$ cat src/rtl/qtable_pkg.sv
// Shared constants, FSM encoding and packet-type codes for the neighbour Q-table reader and updater.
package qtable_pkg;

  localparam int WORD_WIDTH    = 16;
  localparam int MAX_NEIGHBORS = 32;

  typedef logic [WORD_WIDTH-1:0] word_t;

  localparam word_t E_MIN = 16'h0800;

  typedef enum logic [1:0] {
    IDLE  = 2'd0,
    SCAN  = 2'd1,
    DRAIN = 2'd2,
    FIN   = 2'd3
  } qtable_state_e;

  // Packet types the update block uses when it writes into the neighbour banks
  typedef enum logic [1:0] {
    PKT_DATA         = 2'd0,
    PKT_ACK          = 2'd1,
    PKT_HELLO        = 2'd2,
    PKT_ROUTE_UPDATE = 2'd3
  } qtable_pkt_e;

endpackage

$ cat src/rtl/qtable_best_hop_select_if.sv
// Start/bank/result bundle between the best-hop selector (slave) and its user (master).
interface qtable_best_hop_select_if;
  import qtable_pkg::*;

  logic  en;
  word_t neighborCount;
  logic  rd_en;
  word_t rd_index;
  word_t mSourceID;
  word_t mSourceHops;
  word_t mEnergyLeft;
  word_t mQValue;
  word_t bestID;
  word_t bestHops;
  word_t bestQValue;
  logic  best_valid;
  logic  busy;
  logic  done;

  modport slave (
    input  en, neighborCount, mSourceID, mSourceHops, mEnergyLeft, mQValue,
    output rd_en, rd_index, bestID, bestHops, bestQValue, best_valid, busy, done
  );

  modport master (
    output en, neighborCount, mSourceID, mSourceHops, mEnergyLeft, mQValue,
    input  rd_en, rd_index, bestID, bestHops, bestQValue, best_valid, busy, done
  );

endinterface

$ cat src/rtl/qtable_entry_cmp.sv
// Combinational candidate-vs-best compare for the Q-table scan.
// Build option QTABLE_ENERGY_FILTER_EN makes neighbours below E_MIN energy ineligible.
module qtable_entry_cmp
  import qtable_pkg::*;
(
  input  word_t candQ_i,
  input  word_t candHops_i,
  input  word_t candEnergy_i,
  input  word_t bestQ_i,
  input  word_t bestHops_i,
  input  logic  bestValid_i,
  output logic  replace_o
);

  logic better;
  logic eligible;

  // Equal Q and equal hops never replace, so the earliest scanned entry keeps the tie
  always_comb begin
    better = !bestValid_i
             || (candQ_i > bestQ_i)
             || ((candQ_i == bestQ_i) && (candHops_i < bestHops_i));
`ifdef QTABLE_ENERGY_FILTER_EN
    eligible = (candEnergy_i >= E_MIN);
`else
    eligible = 1'b1;
`endif
    replace_o = eligible && better;
  end

`ifndef QTABLE_ENERGY_FILTER_EN
  logic unusedEnergy;
  assign unusedEnergy = ^candEnergy_i;
`endif

endmodule

$ cat src/rtl/qtable_best_hop_select.sv
// Neighbour Q-table reader: scans bank entries 0..N-1 and keeps the highest-Q next hop.
// Build option QTABLE_ENERGY_FILTER_EN (inside qtable_entry_cmp) filters low-energy neighbours.
module qtable_best_hop_select
  import qtable_pkg::*;
(
  input  logic clk,
  input  logic nrst,
  qtable_best_hop_select_if.slave bus
);

  localparam word_t MaxN = word_t'(MAX_NEIGHBORS);

  qtable_state_e state_q, state_d;
  logic  start_q, start_d;
  word_t n_q, n_d;
  word_t idx_q, idx_d;
  logic  vld_q, vld_d;
  word_t bestId_q, bestId_d;
  word_t bestHops_q, bestHops_d;
  word_t bestQ_q, bestQ_d;
  logic  bestValid_q, bestValid_d;
  logic  accept;
  logic  replace;

  assign accept = (state_q == IDLE) && !start_q && bus.en;

  qtable_entry_cmp u_cmp (
    .candQ_i      (bus.mQValue),
    .candHops_i   (bus.mSourceHops),
    .candEnergy_i (bus.mEnergyLeft),
    .bestQ_i      (bestQ_q),
    .bestHops_i   (bestHops_q),
    .bestValid_i  (bestValid_q),
    .replace_o    (replace)
  );

  // start_q spends one launch cycle in IDLE after acceptance, so index 0 goes out one cycle later
  always_comb begin
    state_d     = state_q;
    start_d     = 1'b0;
    n_d         = n_q;
    idx_d       = idx_q;
    vld_d       = (state_q == SCAN);
    bestId_d    = bestId_q;
    bestHops_d  = bestHops_q;
    bestQ_d     = bestQ_q;
    bestValid_d = bestValid_q;

    if (accept) begin
      start_d     = 1'b1;
      n_d         = (bus.neighborCount > MaxN) ? MaxN : bus.neighborCount;
      bestId_d    = '0;
      bestHops_d  = '0;
      bestQ_d     = '0;
      bestValid_d = 1'b0;
    end

    case (state_q)
      IDLE: begin
        if (start_q) begin
          idx_d   = '0;
          state_d = (n_q == '0) ? FIN : SCAN;
        end
      end
      SCAN: begin
        idx_d = idx_q + 16'd1;
        if (idx_q == n_q - 16'd1) state_d = DRAIN;
      end
      DRAIN:   state_d = FIN;
      FIN:     state_d = IDLE;
      default: state_d = IDLE;
    endcase

    if (vld_q && replace) begin
      bestId_d    = bus.mSourceID;
      bestHops_d  = bus.mSourceHops;
      bestQ_d     = bus.mQValue;
      bestValid_d = 1'b1;
    end
  end

  always_ff @(posedge clk or negedge nrst) begin
    if (!nrst) begin
      state_q     <= IDLE;
      start_q     <= 1'b0;
      n_q         <= '0;
      idx_q       <= '0;
      vld_q       <= 1'b0;
      bestId_q    <= '0;
      bestHops_q  <= '0;
      bestQ_q     <= '0;
      bestValid_q <= 1'b0;
    end else begin
      state_q     <= state_d;
      start_q     <= start_d;
      n_q         <= n_d;
      idx_q       <= idx_d;
      vld_q       <= vld_d;
      bestId_q    <= bestId_d;
      bestHops_q  <= bestHops_d;
      bestQ_q     <= bestQ_d;
      bestValid_q <= bestValid_d;
    end
  end

  assign bus.rd_en      = (state_q == SCAN);
  assign bus.rd_index   = (state_q == SCAN) ? idx_q : '0;
  assign bus.done       = (state_q == FIN);
  assign bus.busy       = start_q || (state_q != IDLE);
  assign bus.bestID     = bestId_q;
  assign bus.bestHops   = bestHops_q;
  assign bus.bestQValue = bestQ_q;
  assign bus.best_valid = bestValid_q;

endmodule
$ cat src/flat_wrapper.sv
// flat-port wrapper written by rule: the top's interface ports become plain ports
module qtable_best_hop_select_flat import qtable_pkg::*;
  (clk, nrst, bus_en, bus_neighborCount, bus_mSourceID, bus_mSourceHops, bus_mEnergyLeft, bus_mQValue, bus_rd_en, bus_rd_index, bus_bestID, bus_bestHops, bus_bestQValue, bus_best_valid, bus_busy, bus_done);
  qtable_best_hop_select_if bus_i ();
  input  logic clk;
  input  logic nrst;
  input wire logic [$bits(bus_i.en)-1:0] bus_en;
  input wire logic [$bits(bus_i.neighborCount)-1:0] bus_neighborCount;
  input wire logic [$bits(bus_i.mSourceID)-1:0] bus_mSourceID;
  input wire logic [$bits(bus_i.mSourceHops)-1:0] bus_mSourceHops;
  input wire logic [$bits(bus_i.mEnergyLeft)-1:0] bus_mEnergyLeft;
  input wire logic [$bits(bus_i.mQValue)-1:0] bus_mQValue;
  output wire logic [$bits(bus_i.rd_en)-1:0] bus_rd_en;
  output wire logic [$bits(bus_i.rd_index)-1:0] bus_rd_index;
  output wire logic [$bits(bus_i.bestID)-1:0] bus_bestID;
  output wire logic [$bits(bus_i.bestHops)-1:0] bus_bestHops;
  output wire logic [$bits(bus_i.bestQValue)-1:0] bus_bestQValue;
  output wire logic [$bits(bus_i.best_valid)-1:0] bus_best_valid;
  output wire logic [$bits(bus_i.busy)-1:0] bus_busy;
  output wire logic [$bits(bus_i.done)-1:0] bus_done;
  assign bus_i.en = bus_en;
  assign bus_i.neighborCount = bus_neighborCount;
  assign bus_i.mSourceID = bus_mSourceID;
  assign bus_i.mSourceHops = bus_mSourceHops;
  assign bus_i.mEnergyLeft = bus_mEnergyLeft;
  assign bus_i.mQValue = bus_mQValue;
  assign bus_rd_en = bus_i.rd_en;
  assign bus_rd_index = bus_i.rd_index;
  assign bus_bestID = bus_i.bestID;
  assign bus_bestHops = bus_i.bestHops;
  assign bus_bestQValue = bus_i.bestQValue;
  assign bus_best_valid = bus_i.best_valid;
  assign bus_busy = bus_i.busy;
  assign bus_done = bus_i.done;
  qtable_best_hop_select u_core (.clk(clk), .nrst(nrst), .bus(bus_i));
endmodule
$ cat config.mk
export PLATFORM = asap7
export DESIGN_NAME = qtable_best_hop_select_flat
export DESIGN_NICKNAME = d
export VERILOG_FILES = /design/src/rtl/qtable_pkg.sv /design/src/rtl/qtable_best_hop_select_if.sv /design/src/rtl/qtable_entry_cmp.sv /design/src/rtl/qtable_best_hop_select.sv /design/src/flat_wrapper.sv
export SDC_FILE = /design/constraint.sdc
export NUM_CORES = 1
export LEC_CHECK = 0
export ABC_AREA = 1
export ABC_CLOCK_PERIOD_IN_PS = 580
export CORE_MARGIN = 1
export CORE_UTILIZATION = 43
export CORNER = WC
export DETAILED_ROUTE_END_ITERATION = 7
export DONT_BUFFER_PORTS = 1
export HOLD_SLACK_MARGIN = 6.0
export MAX_ROUTING_LAYER = M5
export PLACE_DENSITY = 0.6
export SKIP_CTS_REPAIR_TIMING = 1
export SLEW_MARGIN = 30
export SYNTH_ARGS = -nofsm -noshare
export SYNTH_HDL_FRONTEND = slang
export SYNTH_SLANG_ARGS = --single-unit
export TNS_END_PERCENT = 100
$ cat constraint.sdc
# times in ps, capacitances in fF
create_clock -name clk -period 580 [get_ports clk]
set_clock_uncertainty 20 [all_clocks]
set_input_delay 87 -clock clk [delete_from_list [all_inputs] [get_ports clk]]
set_output_delay 87 -clock clk [all_outputs]
set_load 3 [all_outputs]
==> impl_results.rst <==
.. list-table::
   :header-rows: 1

   * - Metric
     - Value
   * - M3 capacity usage during global routing
     - 14.8%
   * - Worst ir drop on vdd
     - between 1500 and 2000 uV
   * - Standard cell with the maximum stage delay on the critical path
     - DFFASRHQNx1_ASAP7_75t_R
   * - DRC viols
     - 0
   * - Maximum clock path buffer count
     - 2
   * - Destination of the worst hold path
     - u_core.n_q[1]$_DFFE_PN0P_
   * - Total of warnings raised by yosys
     - 1
   * - Via density
     - just over 6
   * - Iteration count of the initial detailed-routing pass
     - 2
   * - Number of nets in the finished design
     - between 800 and 900
   * - Non-filler cells in the finished layout
     - 893
   * - Outcome
     - finished clean
   * - Cell Area, Synth
     - slightly below 80 um^2
   * - Hold crit path type
     - primary input to register
   * - Chain of cells forming the critical path
     - XNOR2x1, NOR2x1, INVx2, NOR2x1, NAND2x2, NOR2x2, INVx1, OAI21x1, AOI21x1, BUFx2, NAND2x1, OAI21x1
   * - Setup Crit Path Kind
     - register to register
   * - Via count of the first global-routing pass
     - 4958
   * - Area of the core
     - 177 um^2
   * - Share of post-route cells with drive strength above 1
     - 28.8%
   * - DRC marker count from the first detailed-route iteration
     - 120
   * - Worst-margin pin slew
     - around 150 ps
   * - Width of the chip
     - 15.4 um
   * - Placer congestion estimate
     - 0.597
   * - Crit. End Element
     - register
   * - Clk pin slew, worst setup/hold paths
     - 40 ps
   * - Max_slew headroom
     - 51.9%
   * - Top-level port count
     - 151
   * - Root buf cell
     - BUFx4_ASAP7_75t_R
   * - H-tree lvl count
     - 3
   * - Detailed placement HPWL
     - about 1.1 mm
   * - Clock period minus worst slack
     - between 500 and 600 ps
   * - Post-synthesis sequential area ratio
     - 36.7%
   * - Count of final hold-check violations
     - 0
   * - Fill count
     - approximately 900
   * - Setup-failing EPs final
     - 0
   * - Number of buffers and inverters on the critical path
     - 3
   * - Final slew viol count
     - 0
   * - Length in cells of the worst reg-to-reg path
     - 12
   * - Final clock period utilization by the worst path
     - 97.2%
   * - Worst endpoint required time
     - ~620 ps
   * - PnR worst setup slack
     - roughly 16 ps
   * - Effective utilization at floorplan
     - around 44%
   * - Total gr overflow
     - 0
   * - Largest net degree at the start of global routing
     - 76
   * - Global-route track usage on M2
     - between 10% and 20%
   * - Maximum clock rate
     - between 1.5 and 2 GHz
   * - Die area
     - around 240 um^2
   * - Clock insertion delay at the later pin of the skew report
     - 95 ps
   * - Number of placed instances, taps included
     - 768
   * - Part of the total power dissipated in sequential elements
     - a little under a third
   * - Crit Reg-Reg Endpoint
     - u_core.bus.bestID[9]$_DFFE_PN0P_
   * - Total power divided by cell area
     - approximately 7300 nW/um^2
   * - Mean area per synthesized cell
     - ~0.13 um^2
   * - Total Power Consumption
     - between 0.6 and 0.7 mW
   * - Worst Path Arrival
     - about 600 ps
   * - Synthesized flop and latch total
     - 75
   * - Category of the worst setup path launch point
     - register
   * - Yosys cell types
     - 37
   * - First-pass GRT wire length
     - 2.37 mm
   * - Critical path's top delay family
     - simple AND/OR/NAND/NOR gates
   * - Post-detailed-route wirelength per cell
     - roughly 1.8 um
   * - Worst-case register-to-register setup slack
     - between 15 and 20 ps
   * - Psw
     - 0.338 mW
   * - Num rows
     - between 40 and 50
   * - Final total negative setup slack
     - 0 ps
   * - Logic pwr share
     - ~58%
   * - Net switching fraction of the power
     - roughly 50%
   * - M4 routing resource usage after global routing
     - 2.51%
   * - Post-synthesis cell count
     - 599
   * - Vias post-DR
     - roughly 5600
   * - Instance count along the most critical hold path
     - 3
   * - Worst setup slack before clock tree synthesis
     - between 20 and 25 ps
   * - Clk network pwr share
     - roughly an eighth
   * - Leakage
     - around 880 nW
   * - Die span in y
     - 15.4 um
   * - Antenna Violating Nets Remaining
     - 0
   * - Hold path startpoint
     - bus_neighborCount[5]
   * - Area growth from synthesis to layout
     - 20.1%
   * - Longest individual stage delay on the worst path
     - roughly 110 ps
   * - CTS tree
     - done
   * - Cts bufs inserted
     - 9
   * - Diodes inserted
     - 0
   * - Max-capacitance violation count
     - 0
   * - Maximum fanout count along the critical path
     - 12
   * - Worst r2r src
     - u_core.bus.bestQValue[15]$_DFFE_PN0P_
   * - Port bufs
     - 0
   * - Internal cell power
     - about 0.34 mW
   * - Count of clock tree sinks
     - 75
   * - Final wirelength
     - ~1.6 mm
   * - Most used routing layer
     - M2
   * - Gr usage total
     - about a tenth
worst register-to-register path: cells and delay by family (launching register included):
| family | cells | stage delay [ps] |
|---|---|---|
| AO/OA/AOI/OAI | 3 | 68 |
| XOR/XNOR | 1 | 48 |
| buffers and inverters | 3 | 119 |
| flip-flops | 1 | 113 |
| AND/OR/NAND/NOR | 5 | 167 |
metrics by stage:
stage | hold slack (ps) | util, % | cell area, um^2
finish | 14.8 | 52.5 | 92.9
global route | 7.82 | 52.5 | 92.9
CTS | -68.9 | 47.9 | 84.9
detailed placement | 41.1 | 46.8 | 83.0
global placement | 41.6 | 46.8 | 83.0
floorplan | 38.8 | - | 80.7
how the worst max path moves through the flow:
stage,slack (ps),end,depth (start not counted),startpoint
floorplan,49,u_core.bus.bestID[10]$_DFFE_PN0P_,13,u_core.bus.bestQValue[14]$_DFFE_PN0P_
finish,16,u_core.bus.bestID[9]$_DFFE_PN0P_,12,u_core.bus.bestQValue[15]$_DFFE_PN0P_
CTS,16,bus_rd_index[13],4,u_core.state_q[1]$_DFFE_PN0P_
detailed placement,22,u_core.bus.bestID[9]$_DFFE_PN0P_,12,u_core.bus.bestQValue[15]$_DFFE_PN0P_
global route,-0.8,u_core.bus.bestID[9]$_DFFE_PN0P_,12,u_core.bus.bestQValue[15]$_DFFE_PN0P_
global placement,30,u_core.bus.bestID[10]$_DFFE_PN0P_,12,u_core.bus.bestQValue[15]$_DFFE_PN0P_
final cells by class:
cell class	instances	area (um^2)	area share, %
Multi-Input combinational cell	383	41.5	44.7
Clock buffer	10	1.12	1.21
Tap cell	98	2.86	3.07
Clock inverter	6	0.773	0.831
Tie cell	75	3.28	3.53
Timing Repair Buffer	132	9.89	10.6
Sequential cell	75	28.4	30.6
Inverter	114	5.06	5.44
flip-flops by register name, indices dropped and copies added (netlist names):
name	cells
u_core.vld_q	1
u_core.bus.best_valid	1
u_core.bus.bestHops	16
u_core.idx_q	16
u_core.bus.bestQValue	16
u_core.start_q	1
u_core.bus.bestID	16
u_core.n_q	6
u_core.state_q	2
power by group through the flow:
stage / registers [mW] / logic, mW / clock network (mW)
after floorplan: 0.210 / 0.341 / 0
after global placement: 0.208 / 0.374 / 0
after detailed placement: 0.210 / 0.379 / 0
after CTS: 0.206 / 0.379 / 0.0826
after global routing: 0.208 / 0.413 / 0.0871
final: 0.205 / 0.391 / 0.0807
synth_stat cells:
| cell | count | share of area [%] |
|---|---|---|
| INVx2_ASAP7_75t_R | 3 | 0.23 |
| NAND2x2_ASAP7_75t_R | 7 | 1.3 |
| BUFx4_ASAP7_75t_R | 1 | 0.13 |
| XNOR2x2_ASAP7_75t_R | 19 | 3.9 |
| AND4x1_ASAP7_75t_R | 3 | 0.40 |
| NOR3x1_ASAP7_75t_R | 2 | 0.41 |
| BUFx3_ASAP7_75t_R | 3 | 0.34 |
| INVx1_ASAP7_75t_R | 110 | 6.2 |
| AND3x1_ASAP7_75t_R | 23 | 2.6 |
| OR2x2_ASAP7_75t_R | 7 | 0.79 |
| INVx3_ASAP7_75t_R | 1 | 0.094 |
| OAI21x1_ASAP7_75t_R | 70 | 11 |
| NOR2x1_ASAP7_75t_R | 41 | 4.6 |
| BUFx6f_ASAP7_75t_R | 4 | 0.75 |
| AOI22x1_ASAP7_75t_R | 3 | 0.56 |
| MAJx2_ASAP7_75t_R | 5 | 0.85 |
| BUFx2_ASAP7_75t_R | 16 | 1.5 |
| XNOR2x1_ASAP7_75t_R | 3 | 0.68 |
| TIEHIx1_ASAP7_75t_R | 1 | 0.056 |
| OA22x2_ASAP7_75t_R | 1 | 0.19 |
| NOR2x2_ASAP7_75t_R | 7 | 1.3 |
| NAND2x1_ASAP7_75t_R | 91 | 10 |
| NAND3x1_ASAP7_75t_R | 9 | 1.9 |
| BUFx4f_ASAP7_75t_R | 2 | 0.30 |
| AND2x4_ASAP7_75t_R | 1 | 0.19 |
| AOI21x1_ASAP7_75t_R | 24 | 3.6 |
| OA21x2_ASAP7_75t_R | 5 | 0.66 |
| AO22x1_ASAP7_75t_R | 1 | 0.17 |
| DFFASRHQNx1_ASAP7_75t_R | 75 | 37 |
| OAI22x1_ASAP7_75t_R | 6 | 1.1 |
| AO21x1_ASAP7_75t_R | 15 | 1.7 |
| XOR2x2_ASAP7_75t_R | 10 | 2.1 |
| OR3x1_ASAP7_75t_R | 5 | 0.56 |
| OA211x2_ASAP7_75t_R | 1 | 0.15 |
| AND2x2_ASAP7_75t_R | 14 | 1.6 |
| OR4x1_ASAP7_75t_R | 3 | 0.40 |
| AO32x1_ASAP7_75t_R | 7 | 1.1 |
cells by family (layout without fill, tap and decap cells):
group,count (synthesis),after routing,synth area share (%)
other,1,75,0.0565
adders and majority gates,5,5,0.847
DFF,75,75,36.7
and+or+nand+nor,213,213,26.3
buffers and inverters,140,262,9.57
xor gates and xnor gates,32,32,6.69
AOI/OAI and AO/OA,133,133,19.8
placed cells by master, fill, tap and decap left out, drive strengths merged, types with 6 or more instances in the layout:
cell type  count
BUF          142
INV          119
NAND2         98
DFFASRHQN     75
TIEHI         75
OAI21         70
NOR2          48
AOI21         24
AND3          23
XNOR2         22
AO21          15
AND2          15
XOR2          10
NAND3          9
OR2            7
AO32           7
OAI22          6
metal layers:
layer  vias to the layer above  wire, um
M1                        2177         -
M2                        3043       582
M3                         253       789
M4                          86       105
M5                           0        93
M6                           0         0
M7                           -         0
Power figures use the tool's default switching activity.
